### src/rtl/sevenseg_pkg.sv
// sevenseg_pkg: active-low segment patterns {g..a} and decoded codes shared with the display encoder
package sevenseg_pkg;
  localparam logic [6:0] SEG_0     = 7'b1000000;
  localparam logic [6:0] SEG_1     = 7'b1111001;
  localparam logic [6:0] SEG_2     = 7'b0100100;
  localparam logic [6:0] SEG_3     = 7'b0110000;
  localparam logic [6:0] SEG_4     = 7'b0011001;
  localparam logic [6:0] SEG_5     = 7'b0010010;
  localparam logic [6:0] SEG_6     = 7'b0000010;
  localparam logic [6:0] SEG_7     = 7'b1111000;
  localparam logic [6:0] SEG_8     = 7'b0000000;
  localparam logic [6:0] SEG_9     = 7'b0010000;
  localparam logic [6:0] SEG_BLANK = 7'b1111111;
  localparam logic [3:0] CODE_BLANK = 4'hF;
  localparam logic [3:0] CODE_BAD   = 4'hE;
endpackage

### src/rtl/sevenseg_pattern_decode.sv
// sevenseg_pattern_decode: maps an active-low segment pattern back to its digit code
module sevenseg_pattern_decode
  import sevenseg_pkg::*;
(
  input  logic [6:0] seg,
  output logic [3:0] code,
  output logic       bad
);
  always_comb begin
    bad = 1'b0;
    case (seg)
      SEG_0:     code = 4'd0;
      SEG_1:     code = 4'd1;
      SEG_2:     code = 4'd2;
      SEG_3:     code = 4'd3;
      SEG_4:     code = 4'd4;
      SEG_5:     code = 4'd5;
      SEG_6:     code = 4'd6;
      SEG_7:     code = 4'd7;
      SEG_8:     code = 4'd8;
      SEG_9:     code = 4'd9;
      SEG_BLANK: code = CODE_BLANK;
      default: begin
        code = CODE_BAD;
        bad  = 1'b1;
      end
    endcase
  end
endmodule

### src/rtl/sevenseg_scan_decoder.sv
// sevenseg_scan_decoder: rebuilds the four displayed digits from multiplexed an/seg/dp scan lines
module sevenseg_scan_decoder
  import sevenseg_pkg::*;
#(
  parameter int SETTLE_CYCLES  = 4,
  parameter int STABLE_FRAMES  = 2,
  parameter int TIMEOUT_CYCLES = 400000
) (
  input  logic        clk,
  input  logic        rst,
  input  logic [3:0]  an,
  input  logic [6:0]  seg,
  input  logic        dp,
  output logic [15:0] digits,
  output logic [3:0]  dps,
  output logic        frame_valid,
  output logic        frame_stb,
  output logic        bad_pattern,
  output logic        err_multi_an
);
  localparam int CW = $clog2(SETTLE_CYCLES + 1);
  localparam int SW = $clog2(STABLE_FRAMES + 1);
  localparam int TW = $clog2(TIMEOUT_CYCLES + 1);
  logic [3:0]    an_q, mask, mask_n, slot_p, frame_p;
  logic [15:0]   slot_d, frame_d;
  logic [19:0]   cand;
  logic [CW-1:0] settle;
  logic [SW-1:0] stable, stable_n;
  logic [TW-1:0] timer;
  logic [3:0]    code;
  logic          bad, multi, sample, complete, publish, timeout;
  sevenseg_pattern_decode u_dec (.seg(seg), .code(code), .bad(bad));
  // an is compared against an_q so a sample never lands on the edge where the digit switches
  always_comb begin
    multi    = |(~an_q & (~an_q - 4'd1));
    sample   = an_q != 4'hF && !multi && an == an_q && settle == CW'(SETTLE_CYCLES - 1);
    frame_d  = slot_d;
    frame_p  = slot_p;
    for (int i = 0; i < 4; i++) begin
      frame_d[4*i +: 4] = sample && !an_q[i] ? code : slot_d[4*i +: 4];
      frame_p[i]        = sample && !an_q[i] ? ~dp : slot_p[i];
    end
    mask_n   = mask | (sample ? ~an_q : 4'h0);
    complete = mask_n == 4'hF;
    stable_n = {frame_d, frame_p} != cand ? SW'(1) :
               stable == SW'(STABLE_FRAMES) ? stable : stable + SW'(1);
    publish  = complete && stable_n == SW'(STABLE_FRAMES);
    timeout  = !complete && timer == TW'(TIMEOUT_CYCLES - 1);
  end
  always_ff @(posedge clk) begin
    if (rst) begin
      an_q         <= 4'hF;
      settle       <= '0;
      mask         <= '0;
      slot_d       <= '0;
      slot_p       <= '0;
      cand         <= '0;
      stable       <= '0;
      timer        <= '0;
      digits       <= {4{CODE_BLANK}};
      dps          <= '0;
      frame_valid  <= 1'b0;
      frame_stb    <= 1'b0;
      bad_pattern  <= 1'b0;
      err_multi_an <= 1'b0;
    end else begin
      an_q         <= an;
      settle       <= an != an_q || multi ? '0 :
                      settle == CW'(SETTLE_CYCLES) ? settle : settle + CW'(1);
      slot_d       <= frame_d;
      slot_p       <= frame_p;
      mask         <= complete || timeout ? 4'h0 : mask_n;
      timer        <= complete ? '0 : timer == TW'(TIMEOUT_CYCLES) ? timer : timer + TW'(1);
      cand         <= complete ? {frame_d, frame_p} : cand;
      stable       <= complete ? stable_n : timeout ? '0 : stable;
      digits       <= publish ? frame_d : digits;
      dps          <= publish ? frame_p : dps;
      frame_valid  <= publish ? 1'b1 : timeout ? 1'b0 : frame_valid;
      frame_stb    <= publish && ({frame_d, frame_p} != {digits, dps} || !frame_valid);
      bad_pattern  <= sample && bad;
      err_multi_an <= multi;
    end
  end
endmodule

### config.mk
export PLATFORM = asap7
export DESIGN_NAME = sevenseg_scan_decoder
export DESIGN_NICKNAME = d
export VERILOG_FILES = /design/src/rtl/sevenseg_pkg.sv /design/src/rtl/sevenseg_pattern_decode.sv /design/src/rtl/sevenseg_scan_decoder.sv
export SDC_FILE = /design/constraint.sdc
export NUM_CORES = 1
export LEC_CHECK = 0
export ABC_CLOCK_PERIOD_IN_PS = 985
export BUFFER_PORTS_ARGS = -buffer_cell BUFx2_ASAP7_75t_R
export CAP_MARGIN = 10
export CORE_MARGIN = 0.75
export CORE_UTILIZATION = 39
export CORNER = BC
export CTS_BUF_LIST = BUFx8_ASAP7_75t_R
export CTS_CLUSTER_SIZE = 8
export DETAILED_ROUTE_END_ITERATION = 8
export GPL_TIMING_DRIVEN = 0
export SYNTH_ARGS = -nofsm -noshare
export SYNTH_HDL_FRONTEND = slang
export SYNTH_HIERARCHICAL = 1
export SYNTH_MINIMUM_KEEP_SIZE = 0
export SYNTH_SLANG_ARGS = --single-unit
### constraint.sdc
# times in ps, capacitances in fF
create_clock -name clk -period 985 [get_ports clk]
set_input_delay 147.75 -clock clk [delete_from_list [all_inputs] [get_ports clk]]
set_output_delay 147.75 -clock clk [all_outputs]
set_load 3 [all_outputs]
==> impl_results.md <==
- Wire per inst: 2.46 µm
- Sw Share: 28.3%
- Max Freq: 2150 MHz
- Slew HR: 82.3%
- # rows: 56
- Reg area: 28.0 µm²
- Worst Skew: 3.81 ps
- Vias per inst: 7.91
- Worst-skew pair later-pin latency: 45 ps
- RSZ-0062 raised after global routing: no
- PostCTS Resize Cnt: 0
- Die Footprint: 281 µm²
- Largest family of logic cells by synthesized area: simple AND/OR/NAND/NOR gates
- Largest net degree at the start of global routing: 20
- CTS Buf Count: 9
- Compound-gate portion of the synthesized area: 21.6%
- Post-route ant nets: 0
- Ant. Diodes: 0
- Via count: 6876
- GRT Total Usage: 9.23%
- Top cells by area, synth: DFFHQNx1 31%, AO31x2 5.4%, NAND2x1 4.7%
- Nets@finish: 766
- WP data required: 1016 ps
- Wire length on M3: 1.04 mm
- Final non-filler cell total: 869
- Hold Path Stages: 1
- Register area share after synthesis: 30.9%
- P_int: 0.000205 W
- M4 Use GR: 2.37%
- Worst EP arrival: 496 ps
- Final Cycle Share: 47.2%
- Vias in the first global route: 6156
- CP startpoint kind: input port
- Initial DRT Pass Iterations: 4
- XOR/XNOR Fraction of Synth Area: 6.78%
- TNS Setup: 0 ps
- CTS tree: built
- Sink Count: 96
- Final setup viols: 0
- Max Buffers Root-to-Sink: 2
- Clock-pin slew on the worst setup and hold paths: 16 ps
- M2 GRT Util: 21.6%
- Global-route wire length before repair: 3.26 mm
- Detailed Route WL: 2.14 mm
- Final min period: 464 ps
- GRT busiest layer: M2
- Yosys top cell area share: 30.9%
- Die X-Extent: 16.8 µm
- HP Class: flip-flop to flip-flop
- Syn Nets: 724
- Htree depth: 3
- Switch Pwr: 0.0000808 W
- Worst Setup End Kind: flip-flop
- Wl on M2: 850 µm
- Hold Buf Count CTS: 0
- Syn avg cell area: 0.128 µm²
- Top FF cell, synth: DFFHQNx1
- Maximum fanout along the worst path: 9
- Crit Path Class: input port to flip-flop
- Clock power share: 39.9%
- I/O pin total: 38
- Part of the power in combinational logic: 8.2%
- Count leader, synth: DFFHQNx1
- Gr ovfl total: 0
- Drc violations: 0
- Filler cells: 1111
- PD cells: 2880 nW/µm²
- Postcts setup bufs: 0
- Post-synthesis simple-gate area fraction: 32.4%
- Die H: 16.8 µm
- M4 WL: 198 µm
- Most frequent cells after synthesis: 96 x DFFHQNx1, 75 x INVx1, 49 x NAND2x1, 42 x AND2x2, 40 x BUFx2
- Worst Max-Slew Pin Slew: 56.6 ps
- Mapped Area: 90.7 µm²
- VDD IR max: 0.907 mV
- Final Hold Vio Count: 0
- Share of layout cells above drive strength 1: 37.5%
- Syn. warnings: 33
- # placed instances: 853
- Adder-Cell Fraction of Synth Area: 0.145%
- Initial Util: 39.4%
- Post-synthesis register bit count: 96
- GPL Wtd Cong: 0.578
- Port Buf Inserts: 31
- Core area: 230 µm²
- Reg power frac: 52.0%
- Asr flop ratio synth: 0%
- Iter 0 DRT Violations: 188
- Hpwl dp: 1.61 mm
- # Max-Cap Violations: 0
- Reg2Reg Depth: 11
- Count of different cell masters after synthesis: 42
- Clock Root Buffer: BUFx8
- Area delta synth->final: 9.43%
- Cells after synthesis: 710
- Status: finished clean
- Final Max Tran Viols: 0
- Multi-input gate area: 55.3 µm²
- Leakage: 68.3 nW
- M3 usage: 18.8%
- Cell taking the most area after synthesis: DFFHQNx1
## cell type report
type                       instances  share of cell area (%)
buffer                            50                    4.14
clock buffer                       9                    1.59
clock inverter                     7                    1.47
inverter                          75                    3.30
multi-input combinational        489                    55.7
sequential                        96                    28.2
tap                              112                    3.29
timing repair buffer              31                    2.28
## sequential cells by signal, indices dropped and copies added (netlist names), 2 cells and up
name and cells:
an_q 4, cand 20, digits 16, dps 4, mask 4, settle 3
slot_d 16, slot_p 4, stable 2, timer 19
## metrics by stage
stage	setup slack (ps)	instance area (µm²)	total power [W]	util, %	hold slack (ps)
CTS	523	99.3	0.000287	43.1	36.6
detailed placement	477	96.3	0.000177	41.8	36.4
finish	521	99.3	0.000286	43.1	36.4
floorplan	508	90.7	0.000172	-	35.3
global placement	480	96.3	0.000177	41.8	36.2
global route	511	99.3	0.000292	43.1	37.3
## placed cells by master (no fill, tap or decap), types with 3 or more instances in the layout
master    count
OR5x1        24
AND2x2       42
OA21x2       20
XOR2x2       18
OA31x2        3
DFFHQNx1     96
OA211x2      27
XNOR2x2      16
OAI21x1       9
XNOR2x1       4
BUFx8         9
AOI221x1      3
BUFx2        71
AO32x1        7
OA22x2        4
AOI21x1      14
BUFx6f        5
AO31x2       21
AND5x1       13
AND4x1       27
NOR2x1       18
BUFx3         4
OR2x2        26
OR4x1        33
NAND3x1       8
NAND2x1      49
INVx1        75
AO221x1       4
AO21x1       25
OR3x1        24
AND3x1       34
## kinds of logic after synthesis
group	Yosys count
XOR/XNOR	38
AND/OR/NAND/NOR	305
AO/OA/AOI/OAI	145
buffers and inverters	125
flip-flops	96
adder cells (fa/ha/maj)	1
## worst paths after layout
kind                          end  slack [ps]               start
max          frame_stb$_SDFF_PP0_         521              seg[4]
min            mask[0]$_SDFF_PP0_          36  mask[0]$_SDFF_PP0_
max reg2reg  frame_stb$_SDFF_PP0_         626  an_q[1]$_SDFF_PP1_
min reg2reg    mask[0]$_SDFF_PP0_          36  mask[0]$_SDFF_PP0_
## power by group through the flow
stage | registers (W) | logic [W] | clock network (W)
floorplan | 0.000154 | 0.0000185 | 0
global placement | 0.000154 | 0.0000230 | 0
detailed placement | 0.000154 | 0.0000231 | 0
CTS | 0.000149 | 0.0000232 | 0.000115
global route | 0.000148 | 0.0000241 | 0.000120
finish | 0.000149 | 0.0000234 | 0.000114
## worst max-delay path, stage by stage
cell	delay, ps
BUFx2	18
AND4x1	21
NAND3x1	18
AND4x2	32
AO221x2	26
BUFx2	23
INVx1	16
AND5x1	23
AO221x1	23
OR5x1	32
OR5x1	36
BUFx6f	18
OR3x1	21
BUFx3	19
AOI211x1	14
## per-layer routing
metal  up-vias  share of wire (%)
M1        2629                  -
M2        3775                 40
M3         411                 49
M4          61                9.2
M5           0                2.4
M6           0                  0
M7           -                  0
(Power assumes the default switching activity.)
